File: src/rtl/ahb_bm_pkg.sv
// Shared AHB bus-matrix definitions: transfer/response encodings, widths and
// the address-phase bundle that travels from the input stage to the output stages.
package ahb_bm_pkg;

    localparam int AW = 32;
    localparam int UW = 32;
    localparam int MW = 4;

    typedef enum logic [1:0] {
        HTRANS_IDLE   = 2'b00,
        HTRANS_BUSY   = 2'b01,
        HTRANS_NONSEQ = 2'b10,
        HTRANS_SEQ    = 2'b11
    } htrans_e;

    typedef enum logic [1:0] {
        HRESP_OKAY  = 2'b00,
        HRESP_ERROR = 2'b01
    } hresp_e;

    // Full address/control phase of one transfer, as arbitrated on by output stages
    typedef struct packed {
        logic          sel;
        logic [AW-1:0] addr;
        logic [UW-1:0] auser;
        logic [1:0]    trans;
        logic          write;
        logic [2:0]    size;
        logic [2:0]    burst;
        logic [3:0]    prot;
        logic [MW-1:0] master;
        logic          mastlock;
    } ahb_addr_t;

endpackage

File: src/rtl/ahb_bus_matrix_hold_reg.sv
// Address-phase capture bank: samples the master's address/control on every
// HREADYS=1 cycle and replays it while a transfer is pending.
module ahb_bus_matrix_hold_reg
    import ahb_bm_pkg::*;
(
    input  logic      HCLK,
    input  logic      HRESETn,
    input  logic      capture,
    input  logic      pend_tran,
    input  ahb_addr_t live,
    output ahb_addr_t bundle
);

    ahb_addr_t held;

    always_ff @(posedge HCLK or negedge HRESETn) begin
        if (!HRESETn)
            held <= '0;
        else if (capture)
            held <= live;
    end

    assign bundle = pend_tran ? held : live;

endmodule

File: src/rtl/ahb_bus_matrix_input_stage.sv
// Master-facing input stage of the AHB bus matrix: holds an address phase the
// addressed output stage could not take, stalls the master, and returns data-phase status.
module ahb_bus_matrix_input_stage
    import ahb_bm_pkg::*;
(
    input  logic          HCLK,
    input  logic          HRESETn,
    input  logic          HSELS,
    input  logic [AW-1:0] HADDRS,
    input  logic [UW-1:0] HAUSERS,
    input  logic [1:0]    HTRANSS,
    input  logic          HWRITES,
    input  logic [2:0]    HSIZES,
    input  logic [2:0]    HBURSTS,
    input  logic [3:0]    HPROTS,
    input  logic [MW-1:0] HMASTERS,
    input  logic          HMASTLOCKS,
    input  logic          HREADYS,
    input  logic          active_ip,
    input  logic          addr_ready_ip,
    input  logic          data_ready_ip,
    input  logic [1:0]    data_resp_ip,
    output logic          HREADYOUTS,
    output logic [1:0]    HRESPS,
    output logic          sel_ip,
    output logic [AW-1:0] addr_ip,
    output logic [UW-1:0] auser_ip,
    output logic [1:0]    trans_ip,
    output logic          write_ip,
    output logic [2:0]    size_ip,
    output logic [2:0]    burst_ip,
    output logic [3:0]    prot_ip,
    output logic [MW-1:0] master_ip,
    output logic          mastlock_ip,
    output logic          held_tran_ip
);

    logic      pend_tran, pend_nxt;
    logic      dphase, dphase_nxt;
    logic      tran_valid, accept;
    ahb_addr_t live, bundle;

    assign live = '{sel: HSELS, addr: HADDRS, auser: HAUSERS, trans: HTRANSS,
                    write: HWRITES, size: HSIZES, burst: HBURSTS, prot: HPROTS,
                    master: HMASTERS, mastlock: HMASTLOCKS};

    // HTRANS[1] covers NONSEQ and SEQ; IDLE and BUSY never request
    assign tran_valid   = HSELS & HREADYS & HTRANSS[1];
    assign held_tran_ip = pend_tran | tran_valid;
    assign accept       = held_tran_ip & active_ip & addr_ready_ip;

    ahb_bus_matrix_hold_reg u_hold (
        .HCLK      (HCLK),
        .HRESETn   (HRESETn),
        .capture   (HREADYS),
        .pend_tran (pend_tran),
        .live      (live),
        .bundle    (bundle)
    );

    assign sel_ip      = bundle.sel;
    assign addr_ip     = bundle.addr;
    assign auser_ip    = bundle.auser;
    assign trans_ip    = bundle.trans;
    assign write_ip    = bundle.write;
    assign size_ip     = bundle.size;
    assign burst_ip    = bundle.burst;
    assign prot_ip     = bundle.prot;
    assign master_ip   = bundle.master;
    assign mastlock_ip = bundle.mastlock;

    always_ff @(posedge HCLK or negedge HRESETn) begin
        if (!HRESETn) begin
            pend_tran <= 1'b0;
            dphase    <= 1'b0;
        end else begin
            pend_tran <= pend_nxt;
            dphase    <= dphase_nxt;
        end
    end

    // A transfer granted in its issuing cycle goes straight to the data phase
    always_comb begin
        pend_nxt   = pend_tran;
        dphase_nxt = dphase;
        HREADYOUTS = 1'b1;
        HRESPS     = HRESP_OKAY;
        if (accept)
            pend_nxt = 1'b0;
        else if (tran_valid)
            pend_nxt = 1'b1;
        if (accept)
            dphase_nxt = 1'b1;
        else if (data_ready_ip)
            dphase_nxt = 1'b0;
        if (dphase) begin
            HREADYOUTS = data_ready_ip;
            HRESPS     = data_resp_ip;
        end else if (pend_tran) begin
            HREADYOUTS = 1'b0;
        end
    end

endmodule

File: config.mk
export PLATFORM = asap7
export DESIGN_NAME = ahb_bus_matrix_input_stage
export DESIGN_NICKNAME = d
export VERILOG_FILES = /design/src/rtl/ahb_bm_pkg.sv /design/src/rtl/ahb_bus_matrix_hold_reg.sv /design/src/rtl/ahb_bus_matrix_input_stage.sv
export SDC_FILE = /design/constraint.sdc
export NUM_CORES = 1
export LEC_CHECK = 0
export ABC_AREA = 1
export BUFFER_PORTS_ARGS = -buffer_cell BUFx2_ASAP7_75t_R
export CORE_ASPECT_RATIO = 1.2
export CORE_MARGIN = 1
export CORE_UTILIZATION = 48
export CORNER = BC
export CTS_BUF_LIST = BUFx4_ASAP7_75t_R
export CTS_CLUSTER_DIAMETER = 40
export DETAILED_ROUTE_END_ITERATION = 8
export PLACE_DENSITY = 0.8
export SLEW_MARGIN = 15
export SYNTH_ARGS = -nofsm -noshare
export SYNTH_HDL_FRONTEND = slang
export SYNTH_SLANG_ARGS = --single-unit
export TNS_END_PERCENT = 10
File: constraint.sdc
# times in ps, capacitances in fF
create_clock -name HCLK -period 120 [get_ports HCLK]
set_input_delay 18 -clock HCLK [delete_from_list [all_inputs] [get_ports HCLK]]
set_output_delay 18 -clock HCLK [all_outputs]
set_load 3 [all_outputs]
==> summary.json <==
{
  "setup.worst_path.start_class": {"value": "flop"},
  "post_synth_main_area_contributors": {"value": "DFFASRHQNx1 (48%), NOR2x1 (22%), AO21x1 (18%)"},
  "drc_errors": {"value": 0},
  "clock_tree.root_cell": {"value": "BUFx4"},
  "post-synth-top-area-cell": {"value": "DFFASRHQNx1"},
  "p_leak": {"value": 53.5, "unit": "nW"},
  "multi_input_comb_area": {"value": 30.9, "unit": "um2"},
  "path_common_cell": {"value": "BUFx12f"},
  "timing.critical_path.arrival": {"value": 190, "unit": "ps"},
  "detailroute.via_count": {"value": 6416},
  "finalMaxSlewViolations": {"value": 0},
  "unrepaired_setup_endpoints_after_global_routing": {"value": "true"},
  "place_area": {"value": 86.7, "unit": "um2"},
  "wire_length_reported_by_the_detailed_router": {"value": 1940, "unit": "um"},
  "gp_congestion": {"value": 0.560},
  "die-width": {"value": 12.8, "unit": "um"},
  "synth.cell_area": {"value": 67.1, "unit": "um2"},
  "ant_nets": {"value": 0},
  "dieHeight": {"value": 14.9, "unit": "um"},
  "minimum_clock_period_after_layout": {"value": 208, "unit": "ps"},
  "portBuffers": {"value": 177},
  "sum_of_overflow_across_all_layers_after_global_routing": {"value": 0},
  "vias_per_cell": {"value": 6.24},
  "yosys.area.top_type_share": {"value": 48.1, "unit": "%"},
  "ctsHtreeMaxLevel": {"value": 3},
  "final_common_cell": {"value": "BUFx2"},
  "cp_slowest_cell": {"value": "DFFASRHQNx1"},
  "detail_route.iter0.violations": {"value": 199},
  "synthesis.yosys.warnings": {"value": 1},
  "clock_tree.buffer_depth": {"value": 2},
  "critical_path_buf_inv_count": {"value": 4},
  "final_setup_violation_count": {"value": 89},
  "achievable-frequency": {"value": 4810, "unit": "MHz"},
  "groute.usage.overall": {"value": 11.3, "unit": "%"},
  "status": {"value": "finished, violations left"},
  "critical_path.max_fanout": {"value": 8},
  "drive_gt1_share": {"value": 49.8, "unit": "%"},
  "pre_cts_ws": {"value": -39.2, "unit": "ps"},
  "tritoncts_num_sinks": {"value": 85},
  "finClkSkew": {"value": 0.638, "unit": "ps"},
  "cp-end-kind": {"value": "output pin"},
  "global_route_wire_length_before_repair": {"value": 2860, "unit": "um"},
  "critical_path_class": {"value": "flop to output pin"},
  "report.final.hold_viol_count": {"value": 0},
  "rows": {"value": 47},
  "post_drt_wl_per_cell": {"value": 1.89, "unit": "um"},
  "area.sequential": {"value": 32.2, "unit": "um2"},
  "clk_latency": {"value": 46, "unit": "ps"},
  "floorplan.core_area": {"value": 136, "unit": "um2"},
  "layout-area-overhead-vs-synth": {"value": 58.6, "unit": "%"},
  "final_design_area_excluding_fillers": {"value": 106, "unit": "um2"},
  "ir_drop": {"value": 12.2, "unit": "mV"},
  "synth.ff_latch_count": {"value": 85},
  "yosys.cell_types.count": {"value": 17},
  "die-area": {"value": 191, "unit": "um2"},
  "pin_count_of_the_biggest_net_entering_global_routing": {"value": 59},
  "violated_checks": {"value": "negative setup slack"},
  "maxSlewHeadroom": {"value": 68.6, "unit": "%"},
  "detailed_placement_hpwl": {"value": 1150, "unit": "um"},
  "power.total": {"value": 2.93, "unit": "mW"},
  "final_net_count": {"value": 1021},
  "drt_pass1_iterations": {"value": 4},
  "number_of_global_route_vias_before_repair": {"value": 6042},
  "setup_slack": {"value": -88.0, "unit": "ps"},
  "tritoncts": {"value": "built"},
  "maxCapViolations": {"value": 0},
  "tightest_slew": {"value": 101, "unit": "ps"},
  "antenna_cells": {"value": 0},
  "cp.required": {"value": 102, "unit": "ps"},
  "cts-buffers-inserted": {"value": 9},
  "yosysSeqAreaShare": {"value": 48.1, "unit": "%"},
  "clk_transition_reported_paths": {"value": 18, "unit": "ps"},
  "crit_path_cell_trace": {"value": "BUFx6f, BUFx12f, BUFx12f, NOR2x1, AO21x2, BUFx3"},
  "fillCellCount": {"value": 533},
  "crit_family": {"value": "buffers and inverters"},
  "starting_density_of_the_core": {"value": 49.2, "unit": "%"},
  "mostFrequentLayoutCells": {"value": "BUFx2 (307), NOR2x1 (155), AO21x1 (136)"},
  "syn_inst": {"value": 469},
  "floorplan.io_pins": {"value": 178},
  "power_per_cell_area": {"value": 27500, "unit": "nW/um2"},
  "final.period_utilization": {"value": 173, "unit": "%"},
  "largest_incremental_delay_on_the_critical_path": {"value": 44, "unit": "ps"},
  "syn_area_per_cell": {"value": 0.143, "unit": "um2"},
  "postLayoutCoreUtil": {"value": 78.0, "unit": "%"},
  "hold_class": {"value": "primary input to flop"}
}
per-layer routing:
metal / GRT usage (%) / vias to the layer above / routed length (um)
M7: 0 / - / 0
M4: 4.46 / 96 / 249
M6: 0 / 0 / 0
M2: 23.8 / 3366 / 598
M1: - / 2371 / -
M5: 4.41 / 0 / 90
M3: 22.6 / 583 / 1000
report_power, final:
part | internal (mW) | switching [mW] | total (mW)
Sequential | 0.943 | 0.0980 | 1.04
Combinational | 0.705 | 0.606 | 1.31
Clock | 0.218 | 0.357 | 0.574
cell type report:
cell class                 count  area share, %
timing repair buffer         403           33.0
multi-input combinational    340           29.1
clock buffer                  10          0.960
tie                           85           3.50
clock inverter                 5          0.315
inverter                       6          0.260
sequential                    85           30.3
tap                           94           2.58
synth_stat cells (all sizes together):
library cell	count
TIEHI	1
AO21	166
INV	6
NAND2	1
OAI21	1
AOI21	1
DFFASRHQN	85
NOR2	166
OR2	1
OA21	1
AND2	3
BUF	37
what timing repair did:
item / CTS / global route
setup buffers: 2 / 3
setup endpoints to repair: 89 / 89
resized for setup: 12 / 94
hold buffers: 168 / 6
pin swaps: 0 / 6
endpoints found under the hold margin: 135 / 3
gates cloned: 0 / 13
state kept, by name (all words and copies together) (netlist names):
register,count
u_hold.held,83
dphase,1
pend_tran,1
cell families (layout without fill, tap and decap cells):
group | Yosys count | after routing | synth area share (%)
other | 1 | 85 | 0.0652
buffers and inverters | 43 | 424 | 6.76
AND/OR/NAND/NOR | 171 | 171 | 22.3
flip-flops | 85 | 85 | 48.1
AO/OA/AOI/OAI | 169 | 169 | 22.8
worst register-to-register path, stage delays in order, from the launching register on:
cell and delay (ps):
DFFASRHQNx1 44, BUFx6f 20, BUFx6f 18, BUFx4f 16, INVx1 8, AOI21x1 9
BUFx3 16, NOR2x1 9
through the flow:
| stage | setup TNS [ps] | instances | hold slack, ps |
|---|---|---|---|
| floorplan | -1093 | 553 | 1.10 |
| global placement | -2685 | 821 | 22.5 |
| detailed placement | -2849 | 821 | 22.5 |
| CTS | -7365 | 1006 | -15.3 |
| global route | -7846 | 1028 | 2.13 |
| finish | -7307 | 1028 | 4.73 |
path summary, 6_finish.rpt:
check | from | end | slack (ps) | depth (start not counted)
worst max-delay path | pend_tran | addr_ip[20] | -88 | 6
worst min-delay path | HREADYS | u_hold.held[82] | 5 | 3
worst max register to register | pend_tran | pend_tran | -32 | 7
worst min register to register | u_hold.held[82] | u_hold.held[82] | 52 | 2
max in group asynchronous | HRESETn | u_hold.held[80] | 84 | 4
min in group asynchronous | HRESETn | u_hold.held[56] | 8 | 4
Power figures use the tool's default switching activity.
